## src/rtl/memory_access_controller_pkg.sv

```systemverilog
// Shared types and widths for the memory access controller and its command/response bus.
// Also holds the helper that classifies an operation as a write.
package memory_access_pkg;

    localparam int ADDR_WIDTH = 32;
    localparam int DATA_WIDTH = 32;

    typedef enum logic [1:0] {
        READ       = 2'd0,
        WRITE      = 2'd1,
        FILL       = 2'd2,
        READ_BURST = 2'd3
    } op_t;

    typedef enum logic {
        IDLE   = 1'b0,
        ACTIVE = 1'b1
    } state_t;

    function automatic logic is_write(input op_t op);
        return (op == WRITE) || (op == FILL);
    endfunction

endpackage

```

## src/rtl/memory_access_controller_if.sv

```systemverilog
// Command/response bus between the arithmetic engine (master) and the controller (slave).
interface memory_access_controller_if;
    import memory_access_pkg::*;

    logic                  cmd_valid;
    logic                  cmd_ready;
    op_t                   cmd_op;
    logic [ADDR_WIDTH-1:0] cmd_address;
    logic [31:0]           cmd_length;
    logic [DATA_WIDTH-1:0] cmd_data;
    logic                  resp_valid;
    logic [DATA_WIDTH-1:0] resp_data;
    logic [ADDR_WIDTH-1:0] resp_address;
    logic                  error;

    modport master (
        output cmd_valid, cmd_op, cmd_address, cmd_length, cmd_data,
        input  cmd_ready, resp_valid, resp_data, resp_address, error
    );

    modport slave (
        input  cmd_valid, cmd_op, cmd_address, cmd_length, cmd_data,
        output cmd_ready, resp_valid, resp_data, resp_address, error
    );
endinterface

```

## src/rtl/memory_access_controller.sv

```systemverilog
// Front end that turns single/burst read, write and fill commands into one memory access per cycle.
// Read data returns through a one-stage response pipe with no backpressure.
module memory_access_controller
    import memory_access_pkg::*;
#(
    parameter int unsigned SIZE = 800000
) (
    input  logic                          clock,
    input  logic                          reset_n,
    memory_access_controller_if.slave     bus,
    output logic [ADDR_WIDTH-1:0]         mem_address,
    output logic [DATA_WIDTH-1:0]         mem_write_input,
    output logic                          mem_write_enable,
    input  logic [DATA_WIDTH-1:0]         mem_read_output
);
    state_t                state_q, state_d;
    op_t                   op_q, op_d;
    logic [ADDR_WIDTH-1:0] addr_q, addr_d;
    logic [DATA_WIDTH-1:0] data_q, data_d;
    logic [31:0]           remain_q, remain_d;
    logic                  error_q, error_d;
    logic                  resp_valid_q;
    logic [ADDR_WIDTH-1:0] resp_addr_q;

    logic                  accept;
    logic                  bad_cmd;
    logic                  rd_issued;
    logic [31:0]           eff_len;
    logic [32:0]           end_addr;

    assign bus.cmd_ready = (state_q == IDLE) && reset_n;
    assign accept        = bus.cmd_valid && bus.cmd_ready;

    // Single-word ops ignore cmd_length; the range check runs at 33 bits so it cannot wrap.
    always_comb begin
        eff_len  = ((bus.cmd_op == READ) || (bus.cmd_op == WRITE)) ? 32'd1 : bus.cmd_length;
        end_addr = {1'b0, bus.cmd_address} + {1'b0, eff_len};
        bad_cmd  = (eff_len == 32'd0) || (end_addr > 33'(SIZE));
    end

    always_ff @(posedge clock or negedge reset_n) begin
        if (!reset_n) state_q <= IDLE;
        else          state_q <= state_d;
    end

    // NOTE: every signal gets a default first so no path through the block infers a latch.
    always_comb begin
        state_d  = state_q;
        op_d     = op_q;
        addr_d   = addr_q;
        data_d   = data_q;
        remain_d = remain_q;
        error_d  = 1'b0;
        case (state_q)
            IDLE: begin
                if (accept) begin
                    if (bad_cmd) begin
                        error_d = 1'b1;
                    end else begin
                        state_d  = ACTIVE;
                        op_d     = bus.cmd_op;
                        addr_d   = bus.cmd_address;
                        data_d   = bus.cmd_data;
                        remain_d = eff_len;
                    end
                end
            end
            ACTIVE: begin
                addr_d   = addr_q + 32'd1;
                remain_d = remain_q - 32'd1;
                if (remain_q == 32'd1) state_d = IDLE;
            end
            default: state_d = IDLE;
        endcase
    end

    // Idle drives address 0; the resulting read of word 0 is never reported.
    always_comb begin
        mem_address      = '0;
        mem_write_input  = '0;
        mem_write_enable = 1'b0;
        rd_issued        = 1'b0;
        if (state_q == ACTIVE) begin
            mem_address      = addr_q;
            mem_write_input  = data_q;
            mem_write_enable = is_write(op_q);
            rd_issued        = !is_write(op_q);
        end
    end

    // NOTE: sequential state uses <= so every register samples pre-edge values.
    always_ff @(posedge clock or negedge reset_n) begin
        if (!reset_n) begin
            op_q         <= READ;
            addr_q       <= '0;
            data_q       <= '0;
            remain_q     <= '0;
            error_q      <= 1'b0;
            resp_valid_q <= 1'b0;
            resp_addr_q  <= '0;
        end else begin
            op_q         <= op_d;
            addr_q       <= addr_d;
            data_q       <= data_d;
            remain_q     <= remain_d;
            error_q      <= error_d;
            resp_valid_q <= rd_issued;
            if (rd_issued) resp_addr_q <= addr_q;
        end
    end

    assign bus.resp_valid   = resp_valid_q;
    assign bus.resp_data    = mem_read_output;
    assign bus.resp_address = resp_addr_q;
    assign bus.error        = error_q;
endmodule

```

## src/flat_wrapper.sv

```systemverilog
// flat-port wrapper written by rule: the top's interface ports become plain ports
module memory_access_controller_flat import memory_access_pkg::*;
#(
    parameter int unsigned SIZE = 800000
)
  (clock, reset_n, mem_address, mem_write_input, mem_write_enable, mem_read_output, bus_cmd_valid, bus_cmd_op, bus_cmd_address, bus_cmd_length, bus_cmd_data, bus_cmd_ready, bus_resp_valid, bus_resp_data, bus_resp_address, bus_error);
  memory_access_controller_if bus_i ();
  input  logic clock;
  input  logic reset_n;
  output logic [ADDR_WIDTH-1:0] mem_address;
  output logic [DATA_WIDTH-1:0] mem_write_input;
  output logic mem_write_enable;
  input  logic [DATA_WIDTH-1:0] mem_read_output;
  input wire logic [$bits(bus_i.cmd_valid)-1:0] bus_cmd_valid;
  input wire logic [$bits(bus_i.cmd_op)-1:0] bus_cmd_op;
  input wire logic [$bits(bus_i.cmd_address)-1:0] bus_cmd_address;
  input wire logic [$bits(bus_i.cmd_length)-1:0] bus_cmd_length;
  input wire logic [$bits(bus_i.cmd_data)-1:0] bus_cmd_data;
  output wire logic [$bits(bus_i.cmd_ready)-1:0] bus_cmd_ready;
  output wire logic [$bits(bus_i.resp_valid)-1:0] bus_resp_valid;
  output wire logic [$bits(bus_i.resp_data)-1:0] bus_resp_data;
  output wire logic [$bits(bus_i.resp_address)-1:0] bus_resp_address;
  output wire logic [$bits(bus_i.error)-1:0] bus_error;
  assign bus_i.cmd_valid = bus_cmd_valid;
  assign bus_i.cmd_op = bus_cmd_op;
  assign bus_i.cmd_address = bus_cmd_address;
  assign bus_i.cmd_length = bus_cmd_length;
  assign bus_i.cmd_data = bus_cmd_data;
  assign bus_cmd_ready = bus_i.cmd_ready;
  assign bus_resp_valid = bus_i.resp_valid;
  assign bus_resp_data = bus_i.resp_data;
  assign bus_resp_address = bus_i.resp_address;
  assign bus_error = bus_i.error;
  memory_access_controller #(.SIZE(SIZE)) u_core (.clock(clock), .reset_n(reset_n), .bus(bus_i), .mem_address(mem_address), .mem_write_input(mem_write_input), .mem_write_enable(mem_write_enable), .mem_read_output(mem_read_output));
endmodule
```

## config.mk

```make
export PLATFORM = asap7
export DESIGN_NAME = memory_access_controller_flat
export DESIGN_NICKNAME = d
export VERILOG_FILES = /design/src/rtl/memory_access_controller_pkg.sv /design/src/rtl/memory_access_controller_if.sv /design/src/rtl/memory_access_controller.sv /design/src/flat_wrapper.sv
export SDC_FILE = /design/constraint.sdc
export NUM_CORES = 1
export LEC_CHECK = 0
export BUFFER_PORTS_ARGS = -buffer_cell BUFx2_ASAP7_75t_R
export CORE_ASPECT_RATIO = 1.25
export CORE_MARGIN = 1.5
export CORE_UTILIZATION = 50
export CORNER = WC
export CTS_CLUSTER_DIAMETER = 15
export DETAILED_ROUTE_END_ITERATION = 10
export GPL_ROUTABILITY_DRIVEN = 0
export PLACE_DENSITY = 0.74
export SKIP_LAST_GASP = 1
export SYNTH_ARGS = -nofsm -noshare
export SYNTH_HDL_FRONTEND = slang
export SYNTH_SLANG_ARGS = --single-unit
```

## constraint.sdc

```tcl
# times in ps, capacitances in fF
create_clock -name clock -period 1975 [get_ports clock]
set_input_delay 395 -clock clock [delete_from_list [all_inputs] [get_ports clock]]
set_output_delay 395 -clock clock [all_outputs]
set_load 3 [all_outputs]
```

# --- Yosys cells after proc, flatten, opt, wreduce, memory -nomap -nowiden ---
# Cells that the tools add are included.
word_totals:
  in_bits: 133
  regBits: 133
  wordCells: 48
classes:
  add_sub_neg: 3
  n_mux: 18
  eq_ne: 6
  n_lt_le_gt_ge: 1
  bitwise_logic: 2
  reduce_logical: 10
op_table:
  columns: ["operator", "count"]
  rows:
  - ["$mux W32", 7]
  - ["$pmux W32 S2", 2]
  - ["$add A32 B32 Y33", 1]
  - ["$gt A33 B20 Y1 const B", 1]
  - ["$add A32 B1 Y32 const B", 1]
  - ["$eq A32 B1 Y1 const B", 1]
  - ["$logic_not A32 Y1", 1]
  - ["$sub A32 B1 Y32 const B", 1]
  - ["$mux W1", 8]
  - ["$eq A2 B1 Y1 const B", 2]
  - ["$logic_or A1 B1 Y1", 3]
  - ["$reduce_and A3 Y1", 1]
  - ["$eq A2 B2 Y1 const B", 1]
  - ["$logic_and A1 B1 Y1", 2]
  - ["$logic_not A2 Y1", 1]
  - ["$ne A2 B1 Y1 const B", 1]
  - ["$ne A2 B2 Y1 const B", 1]
  - ["$not A1 Y1", 2]
  - ["$pmux W1 S2", 1]
  - ["$reduce_and A2 Y1", 1]
  - ["$logic_not A1 Y1", 1]

# --- Longest topological paths before layout ---
# Gate-level depths: netlist of run 1.
depth:
  word_depth: 9
  mapped_depth: 17
  ltp_nobuf: 12

# --- Worst setup path after synthesis of run 1 ---
# Ideal clock, no wire load.
synth_timing:
  path_type: "in2reg"
  from: "in bus_cmd_op[1]"
  to: "reg u_core.data_q[23]"
  slack_ps: 765.9
  setup_ps: 34.2
  path_stages: 16
  arrival_time_ps: 1175.0
  cell_sequence: "BUFx2 -> NAND2x1 -> NOR3x1 -> OR4x1 -> OA211x2 -> AO21x1 -> OR5x1 -> OR4x1 -> OR5x1 -> OR5x1 -> OR3x1 -> BUFx2 -> BUFx2 -> BUFx3 -> NAND2x1 -> OA21x2"
synth_between:
  elab_chain_len: 8
  word_cells_on_any_way: 10
  classes_between: "1 x add/sub; 1 x order compare; 1 x eq/ne; 1 x mux; 1 x bitwise; 5 x reduce/logical"
synth_lines:
  columns: ["element", "line_no", "source"]
  rows:
  - ["start, declared", "flat_wrapper.sv:15", "input wire logic [$bits(bus_i.cmd_op)-1:0] bus_cmd_op;"]
  - ["$eq A2 B1 Y1 / $logic_not A2 Y1 (equally long branches)", "memory_access_controller.sv:36", "eff_len = ((bus.cmd_op == READ) || (bus.cmd_op == WRITE)) ? 32'd1 : bus.cmd_length;"]
  - ["$logic_or A1 B1 Y1 (*)", "memory_access_controller.sv:36", null]
  - ["$mux W32 (*)", "memory_access_controller.sv:36", null]
  - ["$add A32 B32 Y33", "memory_access_controller.sv:37", "end_addr = {1'b0, bus.cmd_address} + {1'b0, eff_len};"]
  - ["$gt A33 B20 Y1", "memory_access_controller.sv:38", "bad_cmd = (eff_len == 32'd0) || (end_addr > 33'(SIZE));"]
  - ["$logic_or A1 B1 Y1 (*)", "memory_access_controller.sv:38", null]
  - ["$not A1 Y1 (no line) (*)", null, null]
  - ["$reduce_and A3 Y1 (no line) (*)", null, null]
  - ["end signal, assigned", "memory_access_controller.sv:104", "data_q <= data_d;"]
  - ["end, declared", "memory_access_controller.sv:19", "logic [DATA_WIDTH-1:0] data_q, data_d;"]
# Every way passes the cells marked *; elsewhere a longest branch is shown, timed or not.
# A chain may end at the register's enable or synchronous reset.

# --- Worst setup path in the final report of run 1 ---
layout_timing:
  from: "in bus_cmd_op[1]"
  to: "reg u_core.data_q[21]"
# The elaborated chain is that of the path after synthesis.

==> reports/results.md, run 1 <==
| Quantity | Reported |
| --- | --- |
| Outcome | completed |
| Highest ir drop seen on vdd | 0.651 mV |
| Fraction of power consumed by sequential logic | 0.265 |
| Arrival time at the worst endpoint | 1559 ps |
| Routed wire per std cell | 2.47 um |
| Sinks on the clock net | 133 |
| Dominant register cell in the synthesized netlist | DFFASRHQNx1_ASAP7_75t_R |
| Maximum number of pins on one net before global-route repair | 93 |
| Register bit total from synthesis | 133 |
| Area occupied by multi-input gates | 124 um2 |
| Summed instance area of the synthesized netlist | 193 um2 |
| Ratio of cells with drive above 1 in the final layout | 0.402 |
| Number of I/O port buffers | 200 |
| Final critical delay including setup and external delays | 1490 ps |
| Power density over cell area | 798 nW/um2 |
| Min-delay worst type | reg -> reg |
| Grt ovf | 0 |
| Resized Gates After CTS | 0 |
| Dominant cell by count in the synthesized netlist | BUFx2_ASAP7_75t_R |
| Maximum fanout encountered on the critical timing path | 92 |
| Hold violation count in the final report | 0 |
| TritonCTS buffer count | 17 |
| Clock power share | 0.481 |
| Wire length on M2 | 1.76 mm |
| Count of pins on the block boundary | 265 |
| Number of slew-limit violations in the final report | 0 |
| Wire length on M3 | 2.33 mm |
| Leading cell types by count after synthesis | BUFx2_ASAP7_75t_R (158), INVx1_ASAP7_75t_R (135), OA21x2_ASAP7_75t_R (134) |
| # Max-Cap Violations | 0 |
| Setup Skew | 9.14 ps |
| HPWL reported at the end of detailed placement | 3.73 mm |
| Post-CTS Hold Fix Bufs | 0 |
| Clock Tree Buf Depth | 2 |
| Drc violations | 0 |
| Clock tree from TritonCTS | done |
| Worst-Margin Slew | 305 ps |
| Antenna diode count | 0 |
| Proportion of synthesized chip area in sequential cells | 0.262 |
| Leading post-synthesis cells by cell area | DFFASRHQNx1_ASAP7_75t_R (26%), XNOR2x2_ASAP7_75t_R (7.9%), OA21x2_ASAP7_75t_R (7.1%) |
| Setup TNS | 0 ps |
| Area growth, synth to finish | 11.0% |
| Post-layout utilization of the core | 0.566 |
| Total die area | 513 um2 |
| H-tree depth | 4 |
| Initial DRC Count | 389 |
| Vias per std cell | 8.09 |
| Switching part of the total power | 0.305 |
| Combinational share of power | 0.255 |
| Total of warnings raised by yosys | 1 |
| Routed WL | 4.81 mm |
| Vias post-DR | 15700 |
| Clock Latency Late Sink | 114 ps |
| Required time of the critical path | 2044 ps |
| M4 routed wirelength | 554 um |
| Root cell of the clock tree | BUFx8_ASAP7_75t_R |
| Biggest area consumer among synthesized cells | DFFASRHQNx1_ASAP7_75t_R |
| Initial cell density of the core | 0.510 |
| Standby leakage power | 2620 nW |
| Power Internal | 0.000116 W |
| Unique masters post-synth | 40 |
| Die span in y | 24.9 um |
| Total number of nets in the final design | 1905 |
| Number of iterations in the first detailed-routing pass | 4 |
| Std-Cell Rows | 80 |
| Worst slew slack as a fraction of its limit | 0.0481 |
| Antenna-violating nets left | 0 |
| Register area | 50.4 um2 |
| Area share of the largest cell type after synthesis | 0.262 |
| Total global routing track utilization | 0.110 |
| Die Width | 20.6 um |
| Core region area | 378 um2 |
| Worst hold slack | 104 ps |
| Max Clock Freq | 0.671 GHz |
| Category of the worst setup path capture point | register |
| Clk pin slew, worst setup/hold paths | 18 ps |
| Mapped Cells | 1573 |
| Kind of start point of the critical path | input pin |
| Global-route wire length before repair | 7.39 mm |
| Category of the critical setup timing path | in -> reg |
| Final Cycle Share | 0.754 |
| Fill count | 2021 |
| Setup violators final | 0 |
| RSZ-0062 raised after global routing | false |
| Count of buffers added by post-CTS timing repair for setup | 0 |
| Number of global-route vias before repair | 13800 |
| Asr flop ratio synth | 1.00 |
| Synthesized area per cell | 0.123 um2 |
| Switching component of the power | 0.0000520 W |
## critical path: stages
cell and delay, ps:
BUFx5_ASAP7_75t_R 62, BUFx5_ASAP7_75t_R 105, NAND2x1_ASAP7_75t_R 93, NOR3x1_ASAP7_75t_R 47, OR4x1_ASAP7_75t_R 60, OA211x2_ASAP7_75t_R 67
AO21x1_ASAP7_75t_R 40, OR5x1_ASAP7_75t_R 69, OR4x1_ASAP7_75t_R 58, OR5x1_ASAP7_75t_R 66, OR5x1_ASAP7_75t_R 73, BUFx2_ASAP7_75t_R 94
OR3x1_ASAP7_75t_R 71, BUFx5_ASAP7_75t_R 70, NAND2x1_ASAP7_75t_R 48, OA21x2_ASAP7_75t_R 41
## per-stage QoR
stage          instance area (um2)  worst slack (ps)  power (W)  std cells
3_3_place_gp                   207               433  0.0000886       1913
5_1_grt                        214               458   0.000175       1945
4_1_cts                        214               528   0.000171       1945
3_5_place_dp                   207               424  0.0000888       1913
6_report                       214               485   0.000171       1945
2_1_floorplan                  198               766  0.0000835       1705
## final cells by class
class                           count  area share
Clock buffer                       22      0.0282
Multi-Input combinational cell   1140       0.581
Clock inverter                     10     0.00402
Tie cell                          133      0.0272
Tap cell                          160      0.0218
Timing Repair Buffer              212      0.0740
Sequential cell                   133       0.236
Inverter                          135      0.0277
## placed cells by master (no fill, tap or decap), types with 3 or more instances in the layout
master                   netlist  final
BUFx2_ASAP7_75t_R            158    206
INVx1_ASAP7_75t_R            135    134
OA21x2_ASAP7_75t_R           134    134
DFFASRHQNx1_ASAP7_75t_R      133    133
TIEHIx1_ASAP7_75t_R            1    133
NAND2x1_ASAP7_75t_R          108    108
AND2x2_ASAP7_75t_R           106    106
XNOR2x2_ASAP7_75t_R           95     95
AO21x1_ASAP7_75t_R            89     88
NOR2x1_ASAP7_75t_R            75     75
AND3x1_ASAP7_75t_R            66     66
OR4x1_ASAP7_75t_R             64     64
OR3x1_ASAP7_75t_R             60     60
OAI21x1_ASAP7_75t_R           58     58
OA211x2_ASAP7_75t_R           34     34
OR2x2_ASAP7_75t_R             30     30
XOR2x2_ASAP7_75t_R            25     25
AND5x1_ASAP7_75t_R            24     24
OR5x1_ASAP7_75t_R             24     24
AND4x1_ASAP7_75t_R            20     20
AOI21x1_ASAP7_75t_R           17     17
BUFx16f_ASAP7_75t_R            0     16
NOR3x1_ASAP7_75t_R            15     15
OA33x2_ASAP7_75t_R            15     15
AO221x1_ASAP7_75t_R           15     15
AO32x1_ASAP7_75t_R            13     13
OA31x2_ASAP7_75t_R             8      8
MAJx2_ASAP7_75t_R              7      7
AOI211x1_ASAP7_75t_R           7      7
INVx3_ASAP7_75t_R              0      7
BUFx5_ASAP7_75t_R              0      7
AO31x2_ASAP7_75t_R             6      6
AO22x1_ASAP7_75t_R             5      5
AO33x2_ASAP7_75t_R             4      4
AOI22x1_ASAP7_75t_R            3      3
AO211x2_ASAP7_75t_R            3      3
## worst paths after layout
path,start,endpoint,slack (ps),cells after the start
max,bus_cmd_op[1],u_core.data_q[21]$_DFFE_PN0P_,485,16
min,u_core.data_q[23]$_DFFE_PN0P_,u_core.data_q[23]$_DFFE_PN0P_,104,2
max reg2reg,u_core.addr_q[0]$_DFFE_PN0P_,u_core.addr_q[31]$_DFFE_PN0P_,974,12
min reg2reg,u_core.data_q[23]$_DFFE_PN0P_,u_core.data_q[23]$_DFFE_PN0P_,104,2
max in group asynchronous,reset_n,u_core.data_q[7]$_DFFE_PN0P_,1502,2
min in group asynchronous,reset_n,u_core.bus.resp_address[8]$_DFFE_PN0P_,277,1
## sequential cells by signal, indices dropped and copies added (netlist names)
| name | count |
|---|---|
| u_core.bus.resp_address | 32 |
| u_core.bus.resp_valid | 1 |
| u_core.data_q | 32 |
| u_core.op_q | 2 |
| u_core.state_q | 1 |
| u_core.addr_q | 32 |
| u_core.bus.error | 1 |
| u_core.remain_q | 32 |
## cells by family (layout without fill, tap and decap cells)
| logic type | Yosys count | in the layout | synth area share |
|---|---|---|---|
| simple gates | 594 | 594 | 0.290 |
| compound gates | 419 | 419 | 0.251 |
| buf+inv | 299 | 379 | 0.0931 |
| flops | 133 | 133 | 0.262 |
| xor+xnor | 120 | 120 | 0.0999 |
| fa+ha+maj | 7 | 7 | 0.00477 |
| other cells | 1 | 133 | 0.000227 |
## power by group through the flow
| stage | registers (W) | clock network (W) | logic, W |
|---|---|---|---|
| 2_1_floorplan | 0.0000460 | 0 | 0.0000375 |
| 3_3_place_gp | 0.0000460 | 0 | 0.0000426 |
| 3_5_place_dp | 0.0000460 | 0 | 0.0000428 |
| 4_1_cts | 0.0000451 | 0.0000826 | 0.0000428 |
| 5_1_grt | 0.0000451 | 0.0000850 | 0.0000451 |
| 6_report | 0.0000451 | 0.0000820 | 0.0000434 |
## layer usage
metal / GRT usage / part of all wire / vias to the layer above
M1: - / - / 5774
M2: 0.260 / 0.36 / 8635
M3: 0.223 / 0.48 / 1162
M4: 0.0259 / 0.12 / 169
M5: 0.0286 / 0.035 / 2
M6: 0.000117 / 0 / 0
M7: 0 / 0 / -
Note: power is estimated with default switching activity, not from simulation.
==> run 2, diff against run 1 <==
--- a/config.mk
+++ b/config.mk
@@ -13,7 +13,7 @@
 export CTS_CLUSTER_DIAMETER = 15
 export DETAILED_ROUTE_END_ITERATION = 10
 export GPL_ROUTABILITY_DRIVEN = 0
-export PLACE_DENSITY = 0.74
+export PLACE_DENSITY = 0.77
 export SKIP_LAST_GASP = 1
 export SYNTH_ARGS = -nofsm -noshare
 export SYNTH_HDL_FRONTEND = slang
==> constraint.sdc (replaced) <==
# times in ps, capacitances in fF
create_clock -name clock -period 1230 [get_ports clock]
set_input_delay 246 -clock clock [delete_from_list [all_inputs] [get_ports clock]]
set_output_delay 246 -clock clock [all_outputs]
set_load 3 [all_outputs]
==> run 2 against run 1 <==
  * Die area stayed put
  * Clock skew is 0.18 ps lower
  * Cell count is 0.93% higher
  * Sequential power is 60% higher
  * Combinational power is 59% higher
  * Non-clock buffer count is 18 higher
  * Clock power is 66% higher
  * Critical endpoint is now u_core.addr_q[8]$_DFFE_PN0P_
  * Largest cell class unchanged
  * Largest power group unchanged
==> reports/results.md, run 2 (synthesis gave the netlist of run 1 again) <==
| Quantity | Reported | Delta |
| --- | --- | --- |
| Outcome | completed | unchanged |
| Clk pin slew, worst setup/hold paths | 18 ps | about the same |
| Setup violators final | 0 | unchanged |
| Number of iterations in the first detailed-routing pass | 4 | unchanged |
| Critical Path, Cell by Cell | BUFx5 -> BUFx6f -> BUFx3 -> OAI21x1 -> AND3x1 -> OA33x2 -> OA211x2 -> AO211x2 -> AOI211x1 -> XNOR2x2 -> OR5x1 -> OR5x1 -> OR3x1 -> BUFx2 -> AO21x1 -> AOI21x1 | was BUFx5 -> BUFx5 -> NAND2x1 -> NOR3x1 -> OR4x1 -> OA211x2 -> AO21x1 -> OR5x1 -> OR4x1 -> OR5x1 -> OR5x1 -> BUFx2 -> OR3x1 -> BUFx5 -> NAND2x1 -> OA21x2 |
| Area growth, synth to finish | 12.0% | was 11.0% |
| Master of the slowest instance on the critical path | OR5x1_ASAP7_75t_R | was BUFx5_ASAP7_75t_R |
| Min-delay worst type | reg -> reg | unchanged |
| Grt ovf | 0 | unchanged |
| Required time of the critical path | 1295 ps | was 2044 ps |
| Number of slew-limit violations in the final report | 0 | unchanged |
| Switching part of the total power | 0.299 | was 0.305 |
| Count of pins on the block boundary | 265 | unchanged |
| HPWL reported at the end of detailed placement | 3.72 mm | was 3.73 mm |
| TritonCTS buffer count | 17 | unchanged |
| Power Internal | 0.000192 W | was 0.000116 W |
| Switching component of the power | 0.0000830 W | was 0.0000520 W |
| Cell repeated most along the worst path | OR5x1_ASAP7_75t_R |  |
| Hold violation count in the final report | 0 | unchanged |
| Worst slew slack as a fraction of its limit | 0.218 | was 0.0481 |
| Final critical delay including setup and external delays | 1070 ps |  |
| Ratio of cells with drive above 1 in the final layout | 0.408 | was 0.402 |
| Sinks on the clock net | 133 | unchanged |
| Kind of start point of the critical path | input pin | unchanged |
| Final Cycle Share | 0.870 |  |
| Standby leakage power | 2670 nW | was 2620 nW |
| Clock Tree Buf Depth | 2 | unchanged |
| Max Clock Freq | 0.935 GHz |  |
| Number of global-route vias before repair | 14000 | was 13800 |
| Post-CTS Hold Fix Bufs | 0 | unchanged |
| Total die area | 513 um2 | unchanged |
| Arrival time at the worst endpoint | 1135 ps | was 1559 ps |
| Total global routing track utilization | 0.109 | was 0.110 |
| Highest ir drop seen on vdd | 1.11 mV | was 0.651 mV |
| Clock Latency Late Sink | 113 ps | was 114 ps |
| RSZ-0062 raised after global routing | false | unchanged |
| Global-route wire length before repair | 7.41 mm | was 7.39 mm |
| Wire length on M3 | 2.32 mm | was 2.33 mm |
| Power density over cell area | 1290 nW/um2 | was 798 nW/um2 |
| M4 routed wirelength | 556 um | was 554 um |
| Routed WL | 4.78 mm | was 4.81 mm |
| Category of the worst setup path capture point | register | unchanged |
| Antenna diode count | 0 | unchanged |
| Resized Gates After CTS | 0 | unchanged |
| Clock power share | 0.491 | was 0.481 |
| Worst-Margin Slew | 250 ps | was 305 ps |
| Clock tree from TritonCTS | done | unchanged |
| Worst hold slack | 105 ps | was 104 ps |
| Setup Skew | 8.96 ps | was 9.14 ps |
| Leading cell type in the layout, fill and taps excluded | BUFx2_ASAP7_75t_R | unchanged |
| # Max-Cap Violations | 0 | unchanged |
| Vias post-DR | 15800 | was 15700 |
| Initial DRC Count | 488 | was 389 |
| Wire length on M2 | 1.73 mm | was 1.76 mm |
| Total number of nets in the final design | 1923 | was 1905 |
| Die Width | 20.6 um | unchanged |
| Setup TNS | 0 ps | unchanged |
| Overall power consumption | 0.000278 W | was 0.000171 W |
| Antenna-violating nets left | 0 | unchanged |
| Count of buffers added by post-CTS timing repair for setup | 0 | unchanged |
| Maximum number of pins on one net before global-route repair | 88 | was 93 |
| Number of I/O port buffers | 200 | unchanged |
| Core region area | 378 um2 | unchanged |
| Die span in y | 24.9 um | unchanged |
| Delay of the slowest critical-path stage | 94 ps | was 105 ps |
| Routed wire per std cell | 2.43 um | was 2.47 um |
| Maximum fanout encountered on the critical timing path | 42 | was 92 |
| H-tree depth | 4 | unchanged |
| Combinational share of power | 0.249 | was 0.255 |
| Drc violations | 0 | unchanged |
| Leading cell types in the layout, fill and taps excluded | BUFx2_ASAP7_75t_R (214), INVx1_ASAP7_75t_R (134), OA21x2_ASAP7_75t_R (134), DFFASRHQNx1_ASAP7_75t_R (133), TIEHIx1_ASAP7_75t_R (133) | was BUFx2_ASAP7_75t_R (206), INVx1_ASAP7_75t_R (134), OA21x2_ASAP7_75t_R (134), DFFASRHQNx1_ASAP7_75t_R (133), TIEHIx1_ASAP7_75t_R (133) |
| Category of the critical setup timing path | in -> reg | unchanged |
| Initial cell density of the core | 0.510 | unchanged |
| Std-Cell Rows | 80 | unchanged |
| Fraction of power consumed by sequential logic | 0.260 | was 0.265 |
| Vias per std cell | 8.02 | was 8.09 |
| Root cell of the clock tree | BUFx8_ASAP7_75t_R | unchanged |
run 2: cell types whose count changed in the layout (fill, tap and decap cells not counted):
cell / change
BUFx5_ASAP7_75t_R: -3
BUFx8_ASAP7_75t_R: +2
BUFx2_ASAP7_75t_R: +8
BUFx10_ASAP7_75t_R: +1
INVx6_ASAP7_75t_R: -1
INVx4_ASAP7_75t_R: +2
BUFx3_ASAP7_75t_R: +5
BUFx6f_ASAP7_75t_R: +6
INVx3_ASAP7_75t_R: -2
run 2: layout make-up:
cell class / instances / area (um2)
well taps: 160 / 4.67
clock inverters: 9 / 0.773
tie cells: 133 / 5.82
repair buffers: 230 / 17.5
clock buffers: 23 / 6.44
flip-flops and latches: 133 / 50.4
fillers: 1959 / 162
inverters: 135 / 5.93
multi-input cells: 1140 / 124
run 2: final timing paths:
| path | startpoint | endpoint | slack [ps] | cells after the start |
|---|---|---|---|---|
| setup / recovery | bus_cmd_op[1] | u_core.addr_q[8]$_DFFE_PN0P_ | 160 | 16 |
| hold / removal | u_core.data_q[6]$_DFFE_PN0P_ | u_core.data_q[6]$_DFFE_PN0P_ | 105 | 2 |
| setup reg to reg | u_core.addr_q[0]$_DFFE_PN0P_ | u_core.addr_q[31]$_DFFE_PN0P_ | 220 | 12 |
| hold reg to reg | u_core.data_q[6]$_DFFE_PN0P_ | u_core.data_q[6]$_DFFE_PN0P_ | 105 | 2 |
| max in group asynchronous | reset_n | u_core.data_q[26]$_DFFE_PN0P_ | 892 | 2 |
| min in group asynchronous | reset_n | u_core.bus.resp_address[8]$_DFFE_PN0P_ | 144 | 1 |
run 2: routing by layer:
layer,up-vias,share of wire,global-route usage
M7,-,0,0
M6,0,0,0.000352
M5,6,0.036,0.0305
M4,170,0.12,0.0232
M3,1243,0.49,0.222
M2,8524,0.36,0.257
M1,5810,-,-
run 2: stage by stage:
stage	setup slack (ps)	utilization	instance area [um2]	cells
floorplan	170	-	198	1705
global placement	80.1	0.552	209	1931
detailed placement	68.9	0.552	209	1931
CTS	177	0.571	216	1963
global route	147	0.571	216	1963
finish	160	0.571	216	1963
run 2: power groups by stage:
| stage | sequential (W) | clock (W) | combinational [W] |
|---|---|---|---|
| 2_1_floorplan | 0.0000737 | 0 | 0.0000590 |
| 3_3_place_gp | 0.0000737 | 0 | 0.0000676 |
| 3_5_place_dp | 0.0000737 | 0 | 0.0000681 |
| 4_1_cts | 0.0000723 | 0.000137 | 0.0000682 |
| 5_1_grt | 0.0000722 | 0.000141 | 0.0000718 |
| 6_report | 0.0000723 | 0.000136 | 0.0000690 |
run 2: worst max-delay path: cells and delay by family:
kind                   cells  cell delay, ps
AO/OA/AOI/OAI              7             296
AND/OR/NAND/NOR            4             264
buffers and inverters      4             240
XOR/XNOR                   1              59
